File: config.mk
export PLATFORM = asap7
export DESIGN_NAME = inst_fetch_mem
export DESIGN_NICKNAME = d
export VERILOG_FILES = /design/src/rtl/inst_fetch_mem.sv
export SDC_FILE = /design/constraint.sdc
export NUM_CORES = 2
export LEC_CHECK = 0
export ABC_AREA = 1
export BUFFER_PORTS_ARGS = -buffer_cell BUFx2_ASAP7_75t_R
export CORE_ASPECT_RATIO = 1.1
export CORE_MARGIN = 2
export CORE_UTILIZATION = 58
export CORNER = TC
export DETAILED_ROUTE_END_ITERATION = 12
export PLACE_DENSITY = 0.77
export SLEW_MARGIN = 15
export SYNTH_ARGS = -nofsm -noshare
export SYNTH_HDL_FRONTEND = slang
export SYNTH_SLANG_ARGS = --single-unit
File: constraint.sdc
# times in ps, capacitances in fF
create_clock -name CLK -period 460 [get_ports CLK]
set_clock_uncertainty 10 [all_clocks]
set_input_delay 46 -clock CLK [delete_from_list [all_inputs] [get_ports CLK]]
set_output_delay 46 -clock CLK [all_outputs]
set_load 0.5 [all_outputs]
File: src/rtl/inst_fetch_mem.sv
// inst_fetch_mem: loadable instruction memory with a request/response fetch
// port. A loader fills the program in LOAD. RUN serves fetches with one
// registered cycle of latency and output backpressure. A halt opcode in the
// fetched stream freezes fetch in HALT until load_start or reset.
module inst_fetch_mem #(
  parameter int              IW           = 10,
  parameter int              AW           = 8,
  parameter int              OPW          = 4,
  parameter logic [OPW-1:0]  HALT_OP      = 4'hF,
  parameter logic [IW-1:0]   DEFAULT_INST = '0
) (
  input  logic          CLK,
  input  logic          Reset_n,
  input  logic          load_en,
  input  logic [AW-1:0] load_addr,
  input  logic [IW-1:0] load_data,
  input  logic          load_done,
  input  logic          load_start,
  input  logic          fetch_req,
  input  logic [AW-1:0] fetch_addr,
  output logic          fetch_ready,
  output logic          inst_valid,
  input  logic          inst_ready,
  output logic [IW-1:0] inst_out,
  output logic [AW-1:0] inst_addr,
  output logic          halt_seen,
  output logic          load_err,
  output logic [AW:0]   prog_len
);

  localparam int DEPTH = 1 << AW;

  typedef enum logic [1:0] {
    ST_LOAD = 2'd0,
    ST_RUN  = 2'd1,
    ST_HALT = 2'd2
  } state_t;

  // Storage: contents are never reset; written_q gates what can be read.
  logic [IW-1:0]    mem_q [DEPTH];
  logic [DEPTH-1:0] written_q, written_d;

  state_t           state_q, state_d;
  logic             inst_valid_q, inst_valid_d;
  logic [IW-1:0]    inst_out_q, inst_out_d;
  logic [AW-1:0]    inst_addr_q, inst_addr_d;
  logic             halt_seen_q, halt_seen_d;
  logic             load_err_q, load_err_d;
  logic [AW:0]      prog_len_q, prog_len_d;

  logic             mem_we;
  logic             accept;
  logic [IW-1:0]    rd_word;
  logic             rd_halt;
  logic [AW:0]      load_len;

  // Handshake and read-side decode; single output register means a new
  // request is only taken when the current response leaves this cycle.
  always_comb begin
    mem_we      = (state_q == ST_LOAD) && load_en;
    fetch_ready = (state_q == ST_RUN) && (!inst_valid_q || inst_ready);
    accept      = fetch_req && fetch_ready;
    rd_word     = written_q[fetch_addr] ? mem_q[fetch_addr] : DEFAULT_INST;
    rd_halt     = (rd_word[IW-1 -: OPW] == HALT_OP);
    load_len    = {1'b0, load_addr} + (AW+1)'(1);
  end

  // Next-state logic for the LOAD/RUN/HALT controller and response register.
  always_comb begin
    state_d      = state_q;
    written_d    = written_q;
    inst_valid_d = inst_valid_q;
    inst_out_d   = inst_out_q;
    inst_addr_d  = inst_addr_q;
    halt_seen_d  = halt_seen_q;
    load_err_d   = load_err_q;
    prog_len_d   = prog_len_q;

    case (state_q)
      ST_LOAD: begin
        // A write coinciding with load_done still lands before RUN begins.
        if (load_en) begin
          written_d[load_addr] = 1'b1;
          if (load_len > prog_len_q) begin
            prog_len_d = load_len;
          end
        end
        if (load_done) begin
          state_d = ST_RUN;
        end
      end

      ST_RUN, ST_HALT: begin
        if (load_en) begin
          load_err_d = 1'b1;
        end
        if (load_start) begin
          // Reload keeps written bits and prog_len so it patches in place.
          state_d      = ST_LOAD;
          halt_seen_d  = 1'b0;
          inst_valid_d = 1'b0;
        end else if (accept) begin
          inst_valid_d = 1'b1;
          inst_out_d   = rd_word;
          inst_addr_d  = fetch_addr;
          if (rd_halt) begin
            halt_seen_d = 1'b1;
            state_d     = ST_HALT;
          end
        end else if (inst_ready) begin
          inst_valid_d = 1'b0;
        end
      end

      default: begin
        state_d = ST_LOAD;
      end
    endcase
  end

  // Control and response registers with asynchronous active-low reset.
  always_ff @(posedge CLK or negedge Reset_n) begin
    if (!Reset_n) begin
      state_q      <= ST_LOAD;
      written_q    <= '0;
      inst_valid_q <= 1'b0;
      inst_out_q   <= '0;
      inst_addr_q  <= '0;
      halt_seen_q  <= 1'b0;
      load_err_q   <= 1'b0;
      prog_len_q   <= '0;
    end else begin
      state_q      <= state_d;
      written_q    <= written_d;
      inst_valid_q <= inst_valid_d;
      inst_out_q   <= inst_out_d;
      inst_addr_q  <= inst_addr_d;
      halt_seen_q  <= halt_seen_d;
      load_err_q   <= load_err_d;
      prog_len_q   <= prog_len_d;
    end
  end

  // Memory array write port; only the loader in LOAD may write.
  always_ff @(posedge CLK) begin
    if (mem_we) begin
      mem_q[load_addr] <= load_data;
    end
  end

  assign inst_valid = inst_valid_q;
  assign inst_out   = inst_out_q;
  assign inst_addr  = inst_addr_q;
  assign halt_seen  = halt_seen_q;
  assign load_err   = load_err_q;
  assign prog_len   = prog_len_q;

endmodule

File: asap7_excerpts/config.mk
# Some lines of asap7/config.mk
# A value set with ?= is a default, which the design's own settings replace.
export DONT_USE_CELLS          = *x1p*_ASAP7* *xp*_ASAP7*
export DONT_USE_CELLS          += SDF* ICG*
export MIN_ROUTING_LAYER       ?= M2
export MIN_CLK_ROUTING_LAYER   ?= M4
export MAX_ROUTING_LAYER       ?= M7
File: asap7_excerpts/tech.lef
# Some lines of asap7/lef/asap7_tech_1x_201209.lef
LAYER M2
  TYPE ROUTING ;
  DIRECTION HORIZONTAL ;
  WIDTH 0.018 ;
  PITCH 0.045 0.036 ;
END M2
LAYER M3
  TYPE ROUTING ;
  DIRECTION VERTICAL ;
  PITCH 0.036 ;
  WIDTH 0.018 ;
END M3
LAYER M4
  TYPE ROUTING ;
  DIRECTION HORIZONTAL ;
  PITCH 0.048 ;
  WIDTH 0.024 ;
END M4
LAYER M5
  TYPE ROUTING ;
  DIRECTION VERTICAL ;
  PITCH 0.048 ;
  WIDTH 0.024 ;
END M5
LAYER M6
  TYPE ROUTING ;
  DIRECTION HORIZONTAL ;
  PITCH 0.064 ;
  WIDTH 0.032 ;
END M6
LAYER M7
  TYPE ROUTING ;
  DIRECTION VERTICAL ;
  PITCH 0.064 ;
  WIDTH 0.032 ;
  TYPE ROUTING ;
  DIRECTION VERTICAL ;
END M7
# Some lines of asap7/lef/asap7sc7p5t_28_R_1x_220121a.lef
SITE asap7sc7p5t
  CLASS CORE ;
  SIZE 0.054 BY 0.270 ;
END asap7sc7p5t
File: asap7_excerpts/setRC.tcl
# Some lines of asap7/setRC.tcl
# kohm/um and fF/um, for estimates until the routed wires are extracted.
set_layer_rc -layer M2 -resistance 4.62311E-02 -capacitance 1.84542E-01
set_layer_rc -layer M3 -resistance 3.63251E-02 -capacitance 1.53955E-01
set_layer_rc -layer M4 -resistance 2.03083E-02 -capacitance 1.89434E-01
set_layer_rc -layer M5 -resistance 1.93005E-02 -capacitance 1.71593E-01
set_layer_rc -layer M6 -resistance 1.18619E-02 -capacitance 1.76146E-01
set_layer_rc -layer M7 -resistance 1.25311E-02 -capacitance 1.47030E-01
set_wire_rc -signal -resistance 3.23151E-02 -capacitance 1.73323E-01
set_wire_rc -clock -resistance 5.13971E-02 -capacitance 1.44549E-01
File: asap7_excerpts/cells.lib
/* Parts of the Liberty data used for synthesis and timing (excerpt, values as in the source). It
   holds, for a selection of cell families, the type with the most total area after synthesis. It
   also covers part of the worst setup path after synthesis. Delay tables are given for some arcs of
   that path. Where several tables fit an arc's edges, the slowest sets its delay; tables that set
   no delay on this path are left out. All files have the units and conditions of the first. Other
   cells, attributes and tables are omitted. */
/* asap7/lib/NLDM/asap7sc7p5t_AO_RVT_TT_nldm_211120.lib.gz */
library (asap7sc7p5t_AO_RVT_TT_nldm_211120) {
  delay_model : table_lookup;
  capacitive_load_unit (1,ff);
  leakage_power_unit : "1pW";
  time_unit : "1ps";
  voltage_unit : "1V";
  input_threshold_pct_fall : 50;
  input_threshold_pct_rise : 50;
  nom_temperature : 25;
  nom_voltage : 0.7;
  output_threshold_pct_fall : 50;
  output_threshold_pct_rise : 50;
  slew_lower_threshold_pct_fall : 10;
  slew_lower_threshold_pct_rise : 10;
  slew_upper_threshold_pct_fall : 90;
  slew_upper_threshold_pct_rise : 90;
  operating_conditions (PVT_0P7V_25C) {
    process : 1;
    temperature : 25;
    voltage : 0.7;
  }
  cell (AO21x1_ASAP7_75t_R) {
    area : 0.08748;
    leakage_power () {
      value : 121.333;
    }
    pin (Y) {
      direction : output;
      function : "(A1 * A2) + (B)";
    }
    pin (A1) {
      direction : input;
      capacitance : 0.556025;
      rise_capacitance : 0.556025;
      fall_capacitance : 0.547479;
    }
    pin (A2) {
      direction : input;
      capacitance : 0.57002;
      rise_capacitance : 0.57002;
      fall_capacitance : 0.56961;
    }
    pin (B) {
      direction : input;
      capacitance : 0.570737;
      rise_capacitance : 0.56451;
      fall_capacitance : 0.570737;
    }
  }
}
/* asap7/lib/NLDM/asap7sc7p5t_INVBUF_RVT_TT_nldm_220122.lib.gz */
library (asap7sc7p5t_INVBUF_RVT_TT_nldm_211120) {
  lu_table_template (delay_template_7x7_x1) {
    variable_1 : input_net_transition;
    variable_2 : total_output_net_capacitance;
  }
  cell (BUFx2_ASAP7_75t_R) {
    area : 0.0729;
    leakage_power () {
      value : 136.426;
    }
    pin (Y) {
      direction : output;
      function : "A";
    }
    pin (A) {
      direction : input;
      capacitance : 0.534279;
      rise_capacitance : 0.534279;
      fall_capacitance : 0.53423;
    }
  }
  cell (BUFx3_ASAP7_75t_R) {
    area : 0.08748;
    pin (Y) {
      direction : output;
      function : "A";
      timing () {
        related_pin : "A";
        timing_sense : positive_unate;
        timing_type : combinational;
        cell_rise (delay_template_7x7_x1) {
          index_1 ("5, 10, 20, 40, 80, 160, 320");
          index_2 ("1.44, 2.88, 5.76, 11.52, 23.04, 46.08, 92.16");
          values ( \
            "15.3359, 17.743, 21.9643, 29.8402, 45.2127, 75.7325, 136.685", \
            "17.108, 19.5031, 23.7218, 31.6066, 46.9681, 77.5072, 138.462", \
            "20.3993, 22.7706, 26.961, 34.7612, 50.1283, 80.6707, 141.619", \
            "25.6271, 28.069, 32.3295, 40.228, 55.5787, 85.9752, 146.954", \
            "32.6833, 35.2581, 39.5581, 47.4627, 62.842, 93.3083, 154.336", \
            "41.9449, 44.8229, 49.3642, 57.2867, 72.6131, 103.187, 164.469", \
            "53.6869, 56.99, 62.0785, 70.2437, 85.4655, 115.86, 176.886" \
          );
        }
      }
    }
    pin (A) {
      direction : input;
      capacitance : 0.62959;
      rise_capacitance : 0.62959;
      fall_capacitance : 0.629566;
    }
  }
  cell (INVx2_ASAP7_75t_R) {
    area : 0.05832;
    pin (Y) {
      direction : output;
      function : "!A";
      timing () {
        related_pin : "A";
        timing_sense : negative_unate;
        timing_type : combinational;
        cell_rise (delay_template_7x7_x1) {
          index_1 ("5, 10, 20, 40, 80, 160, 320");
          index_2 ("1.44, 2.88, 5.76, 11.52, 23.04, 46.08, 92.16");
          values ( \
            "6.49347, 9.41474, 15.2047, 26.5584, 49.3146, 94.8683, 185.85", \
            "8.27935, 11.1874, 16.9408, 28.3718, 51.0889, 96.5722, 187.521", \
            "11.0707, 14.8192, 20.7805, 32.1129, 54.7735, 100.292, 191.147", \
            "14.8689, 20.0835, 27.8112, 39.6002, 62.1793, 107.58, 198.812", \
            "20.0249, 27.2426, 38.1003, 53.869, 77.4781, 122.866, 213.88", \
            "27.0267, 36.9854, 52.263, 74.0819, 105.708, 153.744, 243.782", \
            "36.7686, 50.5268, 71.2707, 101.886, 145.512, 209.626, 305.512" \
          );
        }
      }
    }
    pin (A) {
      direction : input;
      capacitance : 1.19281;
      rise_capacitance : 1.19281;
      fall_capacitance : 1.19161;
    }
  }
}
/* asap7/lib/NLDM/asap7sc7p5t_OA_RVT_TT_nldm_211120.lib.gz */
library (asap7sc7p5t_OA_RVT_TT_nldm_211120) {
  lu_table_template (delay_template_7x7_x1) {
    variable_1 : input_net_transition;
    variable_2 : total_output_net_capacitance;
  }
  cell (OA211x2_ASAP7_75t_R) {
    area : 0.11664;
    pin (Y) {
      direction : output;
      function : "(A1 * B * C) + (A2 * B * C)";
      timing () {
        related_pin : "B";
        timing_sense : positive_unate;
        timing_type : combinational;
        when : "(A1 * A2 * C)";
        cell_fall (delay_template_7x7_x1) {
          index_1 ("5, 10, 20, 40, 80, 160, 320");
          index_2 ("1.44, 2.88, 5.76, 11.52, 23.04, 46.08, 92.16");
          values ( \
            "35.09, 39.0991, 45.5272, 56.2338, 75.6081, 113.393, 188.486", \
            "36.8354, 40.8781, 47.2683, 57.9714, 77.4708, 115.231, 190.341", \
            "40.1358, 44.159, 50.5925, 61.3056, 80.8182, 118.601, 193.693", \
            "47.7278, 51.6978, 58.1822, 68.9126, 88.4301, 126.244, 201.343", \
            "61.6576, 65.7377, 72.195, 82.9658, 102.491, 140.269, 215.308", \
            "82.877, 87.5061, 94.5731, 105.796, 125.486, 163.275, 238.28", \
            "113.474, 118.779, 126.622, 138.773, 158.961, 196.839, 271.905" \
          );
        }
      }
    }
    pin (A1) {
      direction : input;
      capacitance : 0.488092;
      rise_capacitance : 0.483123;
      fall_capacitance : 0.488092;
    }
    pin (A2) {
      direction : input;
      capacitance : 0.516908;
      rise_capacitance : 0.516651;
      fall_capacitance : 0.516908;
    }
    pin (B) {
      direction : input;
      capacitance : 0.393812;
      rise_capacitance : 0.393812;
      fall_capacitance : 0.387549;
    }
    pin (C) {
      direction : input;
      capacitance : 0.404454;
      rise_capacitance : 0.404454;
      fall_capacitance : 0.395856;
    }
  }
}
/* asap7/lib/NLDM/asap7sc7p5t_SEQ_RVT_TT_nldm_220123.lib */
library (asap7sc7p5t_SEQ_RVT_TT_nldm_220123) {
  cell (DFFHQNx1_ASAP7_75t_R) {
    area : 0.2916;
    leakage_power () {
      value : 229.737;
    }
    pin (QN) {
      direction : output;
      function : "IQN";
    }
    pin (CLK) {
      direction : input;
      capacitance : 0.474736;
      rise_capacitance : 0.474467;
      fall_capacitance : 0.474736;
    }
    pin (D) {
      direction : input;
      capacitance : 0.558822;
      rise_capacitance : 0.558822;
      fall_capacitance : 0.555706;
    }
    ff (IQN,IQNN) {
      clocked_on : "CLK";
      next_state : "!D";
    }
  }
}
/* asap7/lib/NLDM/asap7sc7p5t_SIMPLE_RVT_TT_nldm_211120.lib.gz */
library (asap7sc7p5t_SIMPLE_RVT_TT_nldm_211120) {
  cell (NAND2x1_ASAP7_75t_R) {
    area : 0.08748;
    leakage_power () {
      value : 91.2355;
    }
    pin (Y) {
      direction : output;
      function : "(!A) + (!B)";
    }
    pin (A) {
      direction : input;
      capacitance : 0.990183;
      rise_capacitance : 0.990183;
      fall_capacitance : 0.953971;
    }
    pin (B) {
      direction : input;
      capacitance : 0.990331;
      rise_capacitance : 0.988843;
      fall_capacitance : 0.990331;
    }
  }
  cell (NOR2x1_ASAP7_75t_R) {
    area : 0.08748;
    leakage_power () {
      value : 82.0628;
    }
    pin (Y) {
      direction : output;
      function : "(!A * !B)";
    }
    pin (A) {
      direction : input;
      capacitance : 1.00136;
      rise_capacitance : 0.963743;
      fall_capacitance : 1.00136;
    }
    pin (B) {
      direction : input;
      capacitance : 1.01718;
      rise_capacitance : 1.01718;
      fall_capacitance : 1.01471;
    }
  }
}
======== Word-level counts from Yosys, hierarchy flattened ========
Memory sizes are Yosys's and may differ from the RTL's.
Index checks and enable logic that the tools add are counted.
storage, ports and cells
  bits in registers ....................... 288
  bits in writable memories ............... 2,560
  memories kept ........................... 1
memories
  name   words  bits a word  read ports  clocked after Yosys merged registers in  wr ports  line  RTL
  mem_q  256    10           1           0                                        1         40    logic [IW-1:0] mem_q [DEPTH];
operators by class
  $add $sub $neg .......................... 1
  order comparisons ....................... 4
  equal/unequal tests ..................... 6
  mux-type cells .......................... 18
  bitwise operators ....................... 2
  reduce and logical (&&, ||, !) cells .... 18
operator list
  operator                                                                             count
  256-bit OR                                                                           1
  8-bit by 9-bit less-than comparator with 1-bit output, second input constant         2
  3-bit AND reduction                                                                  4
  1-bit 2-to-1 mux                                                                     10
  10-bit 2-to-1 mux                                                                    1
  8-bit by 1-bit adder with 9-bit output, second input constant                        1
  9-bit greater-than comparator                                                        1
  1-bit binary-select mux with 8-bit select                                            1
  1-bit demux with 8-bit select                                                        1
  8-bit by 1-bit greater-or-equal comparator with 1-bit output, second input constant  1
  2-bit 2-to-1 mux                                                                     4
  3-bit != test, second input constant                                                 2
  2-bit AND reduction                                                                  3
  4-bit equality test, second input constant                                           1
  1-bit logical AND                                                                    4
  2-bit one-hot mux with 2 select lines                                                1
  2-bit nonzero test                                                                   2
  3-bit nonzero test                                                                   1
  2-bit by 1-bit equality test with 1-bit output, second input constant                1
  2-bit equality test, second input constant                                           1
  2-bit zero test                                                                      1
  2-bit != test, second input constant                                                 1
  2-bit OR reduction                                                                   1
  1-bit zero test                                                                      1
  other kinds (2)                                                                      2

======== Depth between registers and ports, before layout ========
  word-level depth ........................ 8
  mapped depth ............................ 19
  mapped depth without buffers ............ 16

======== Least setup slack after synthesis ========
Ideal clock, no wire load.
  path type ............................... input port to flip-flop
  start ................................... in load_addr[4]
  end ..................................... reg prog_len_q[7] (netlist: prog_len[7])
  library setup time ...................... 28.6 ps
  data arrival time ....................... 339.6 ps
  required time ........................... 421.4 ps
  path slack .............................. 81.8 ps
  stages on the path ...................... 13
  cell sequence ........................... BUFx3 > AND2x4 > AND2x4 > AND2x4 > INVx1 > OA211x2 > INVx2 > AO32x1 > AOI21x1 > AOI211x1 > BUFx6f > NAND2x1 > OAI21x1
between the ends
  cells in the longest elaborated chain, start to end .. 3
RTL lines
  element                                     line  RTL
  start: declaration                          15    input logic [AW-1:0] load_addr,
  8-bit by 1-bit adder with 9-bit output (*)  65    load_len = {1'b0, load_addr} + (AW+1)'(1);
  9-bit greater-than comparator               84    if (load_len > prog_len_q) begin
  3-bit AND reduction (no source line)        n/a
  end signal: assignment                      140   prog_len_q <= prog_len_d;
  end: declaration                            49    logic [AW:0] prog_len_q, prog_len_d;
Every way passes the cells marked *; elsewhere a longest branch is shown, timed or not.
A chain may end at the register's enable or synchronous reset.

======== Worst setup path after layout ========
  start ................................... reg state_q[1]
  end ..................................... reg written_q[139]
between the ends
  cells in the longest elaborated chain, start to end .. 2
RTL lines
  element                               line  RTL
  start: declaration                    43    state_t state_q, state_d;
  start signal: assignment              133   state_q <= state_d;
  2-bit zero test                       79    case (state_q)
  2-bit AND reduction (no source line)  n/a
  end signal: assignment                134   written_q <= written_d;
  end: declaration                      41    logic [DEPTH-1:0] written_q, written_d;
Every way passes these cells.

======== Cells and area after synthesis, for the excerpt's cell types ========
instances and area
  cell                           count   area of all instances (µm²)
  DFFHQNx1                       2,560   746.496
  AO21x1                         5,141   449.735
  NOR2x1                         2,582   225.873
  BUFx2                          1,199   87.407
  NAND2x1                        584     51.088
  BUFx3                          175     15.309
  OA211x2                        3       0.350
  INVx2                          3       0.175
  types not in the excerpt (33)  3,205   378.395
  all cells                      15,452  1,954.828

======== Worst setup path after synthesis, arc by arc ========
Ideal clock, no wire load.
launch
  path type ............................... input port to flip-flop
  arrival at the input port ............... 46.0 ps
arc by arc
  cell      pins     edge in and out  input slew (ps)  fanout  load (fF)  cell delay (ps)  output arrival (ps)
  BUFx3     A -> Y   rise -> rise     0.0              8       6.18       20.8             66.8
  AND2x4    B -> Y   rise -> rise     22.2             5       3.13       24.2             91.0
  AND2x4    A -> Y   rise -> rise     12.3             8       4.47       22.8             113.8
  AND2x4    B -> Y   rise -> rise     15.3             6       3.97       23.2             137.0
  INVx1     A -> Y   rise -> fall     14.0             1       0.39       7.4              144.4
  OA211x2   B -> Y   fall -> fall     6.8              1       1.19       35.0             179.4
  INVx2     A -> Y   fall -> rise     14.7             3       1.93       10.7             190.2
  AO32x1    B2 -> Y  rise -> rise     12.3             1       1.13       26.6             216.8
  AOI21x1   B -> Y   rise -> fall     17.9             1       0.88       10.8             227.6
  AOI211x1  B -> Y   fall -> rise     12.0             7       7.13       52.1             279.7
  BUFx6f    A -> Y   rise -> rise     98.6             10      9.60       39.2             318.9
  NAND2x1   B -> Y   rise -> fall     20.8             1       1.25       12.5             331.3
  OAI21x1   B -> Y   fall -> rise     14.4             1       0.56       8.3              339.6
at the end point
  data arrival time ....................... 339.6 ps
  required time ........................... 421.4 ps
  path slack .............................. 81.8 ps

==> out/results.txt <==
Worst Path Arrival -> 533 ps
Max Freq -> 2290 MHz
status -> finished clean
M3 wire length -> 23,800 microns
crit path capture -> written_q[139]
most common cell after layout, fill and taps aside -> AO21x1
fin crit share -> 95.0%
vias in the first global route -> 118,000
Clk Latency, worst-skew pair -> 133 ps
CP Class -> flip-flop to flip-flop
#FFs+latches synth -> 2,848
H-tree depth -> 4
drt pass-1 iters -> 6
Worst R2R Path Depth -> 7
Tmin final -> 437 ps
initial core utilization -> 58.5%
Hold Fails Final Rpt -> 0
post-synthesis area per instance -> 0.127 sq um
CP required -> 556 ps
Layout area overhead -> 5.11%
Mapped Cells -> 15,500
CTS tree -> done
area occupied by registers -> 856 sq um
die height -> 64.9 microns
CTS root buffer -> BUFx16f
DRC viols -> 0
Vias -> 137,000
core area -> 3340 sq um
DRT M2 WL -> 16,300 microns
Post-Route WL -> 48,300 microns
Critical R2R Capture -> written_q[139]
most frequent cells in the layout -> AO21x1, NOR2x1, DFFHQNx1
Max Slew Vio Count -> 0
sequential share of the synthesized area -> 43.8%
TNS Setup -> 0 ps
reg-to-reg setup timing slack -> 23 ps
PD cells -> 8270 nW/um^2
io pins -> 64
post-DP HPWL -> 31,400 microns
routed vias/inst -> 8.47
number of port buffers -> 63
Final setup viols -> 0
Synth Warn # -> 1
cts bufs inserted -> 153
prevailing post-synth register cell -> DFFHQNx1
grt total ovfl -> 0
Crit Reg-Reg Startpoint -> state_q[1]
CP Launch Type -> flip-flop
RSZ-0062 raised after global routing -> no
Final Wtd Congestion -> 0.606
largest net degree at the start of global routing -> 76
Post-synth ARST share -> 10.1%
diodes inserted -> 0
Design Power -> 17.0 mW
nets -> 15,400
area of the mapped netlist -> 1950 sq um
slew at the pin closest to its max-slew limit -> 253 ps
Placed Cells -> 15,800
# rows -> 224
DR WL/cell -> 2.99 microns
Cell variety after synth -> 41
GRT Resource Usage Total -> 14.5%
LEAKAGE -> 1780 nW
die area -> 3850 sq um
Max-Slew Margin vs Limit -> 20.9%
maxcap violations -> 0
Sink Count -> 2,848
critical path fanouts, max -> 41
Post-Layout Cell Count -> 16,100
routed wl M4 -> 7200 microns
FILL cells -> 17,000
initial DRC count -> 3,450
clock buffer depth -> 4
Hold WC Path Type -> input port to flip-flop
worst setup path startpoint -> state_q[1]
peak supply drop -> 4.26 mV
first-pass GRT wire length -> 70,800 microns
CP endpoint kind -> flip-flop
ANT nets after route -> 0
Die X-Extent -> 59.4 microns
layout cell share with drive strength beyond 1 -> 12.2%
Worst-path clk slew -> 19 ps
area of the multi-input gates -> 953 sq um
## stage by stage
step | setup slack, ps | util (%) | hold WS, ps | area, sq um
2_1_floorplan | 81.8 | - | 14.8 | 1970
3_3_place_gp | -31.5 | 58.7 | 44.4 | 1960
3_5_place_dp | -36.7 | 58.7 | 44.7 | 1960
4_1_cts | 38.5 | 61.4 | 0.253 | 2050
5_1_grt | 17.4 | 61.4 | 15.4 | 2050
6_report | 22.8 | 61.4 | 25.3 | 2050
## worst max-delay path: stages, from the launching register on
cell and delay [ps]:
DFFASRHQNx1 69, AND3x1 37, BUFx6f 29, AND3x1 41, BUFx6f 44, AND2x2 75
INVx1 37, NAND2x1 19
## synth_stat cells (4+ instances only)
master | count | area [sq um]
AO21x1 | 5141 | 450
NOR2x1 | 2582 | 226
DFFHQNx1 | 2560 | 746
BUFx2 | 1199 | 87.4
INVx1 | 706 | 30.9
NAND2x1 | 584 | 51.1
AOI21x1 | 576 | 67.2
OAI21x1 | 369 | 43.0
AND2x2 | 344 | 30.1
AND3x1 | 339 | 29.7
DFFASRHQNx1 | 288 | 109
OA21x2 | 238 | 24.3
BUFx3 | 175 | 15.3
OR2x2 | 74 | 6.47
OAI22x1 | 44 | 6.42
AO32x1 | 43 | 5.02
BUFx4f | 32 | 3.73
BUFx6f | 31 | 4.52
NAND3x1 | 22 | 3.53
OR3x1 | 22 | 1.92
AOI211x1 | 16 | 2.80
BUFx12f | 11 | 2.89
OA22x2 | 8 | 1.17
BUFx4 | 7 | 0.714
AND2x4 | 5 | 0.729
BUFx5 | 5 | 0.583
NAND2x2 | 5 | 0.729
XOR2x2 | 4 | 0.642
## routing by layer
layer  track usage [%]  part of all wire (%)
M2                34.1                    34
M3                30.4                    49
M7                   0                     0
M6                   0                 0.075
M4                3.73                    15
M5                1.97                   2.1
## how the worst min path moves through the flow
stage | from | end | slack [ps] | depth (start not counted)
2_1_floorplan | Reset_n | halt_seen | 15 | 0
3_3_place_gp | written_q[132] | written_q[132] | 44 | 1
6_report | fetch_addr[5] | inst_addr[5] | 25 | 6
4_1_cts | load_data[2] | mem_q[140][2] | 0.3 | 5
3_5_place_dp | written_q[71] | written_q[71] | 45 | 1
5_1_grt | load_data[2] | mem_q[140][2] | 15 | 5
## power by group
part / switching (mW) / internal (mW) / total [mW]
clock: 2.66 / 3.85 / 6.51
combinational: 1.21 / 1.11 / 2.32
sequential: 0.323 / 7.83 / 8.16
## flip-flops by register name, summed over array words and instances, names as in the netlist
| name | flops |
|---|---|
| halt_seen | 1 |
| inst_addr | 8 |
| inst_out | 10 |
| inst_valid | 1 |
| load_err | 1 |
| mem_q | 2560 |
| prog_len | 9 |
| state_q | 2 |
| written_q | 256 |
## area by class of cell
| class | instances | area share (%) |
|---|---|---|
| inverters | 711 | 1.56 |
| tie cells | 288 | 0.613 |
| flip-flops and latches | 2848 | 41.6 |
| repair buffers | 911 | 4.81 |
| clock inverters | 46 | 0.226 |
| clock buffers | 229 | 3.83 |
| well taps | 674 | 0.957 |
| multi-input cells | 10400 | 46.4 |
## cells by family (layout without fill, tap and decap cells)
kind of cell,after synthesis,count (layout),synth area share [%]
DFF,2848,2848,43.8
AOI/OAI and AO/OA,6445,6445,30.7
adders and majority gates,1,1,0.00671
buffers and inverters,2171,1897,7.49
other,1,288,0.00224
xor gates and xnor gates,4,4,0.0328
and+or+nand+nor,3982,3982,17.9
## timing repair
item	CTS	global route
endpoints found under the hold margin	1094	0
setup buffers	0	0
hold buffers	105	0
Power figures use the tool's default switching activity.
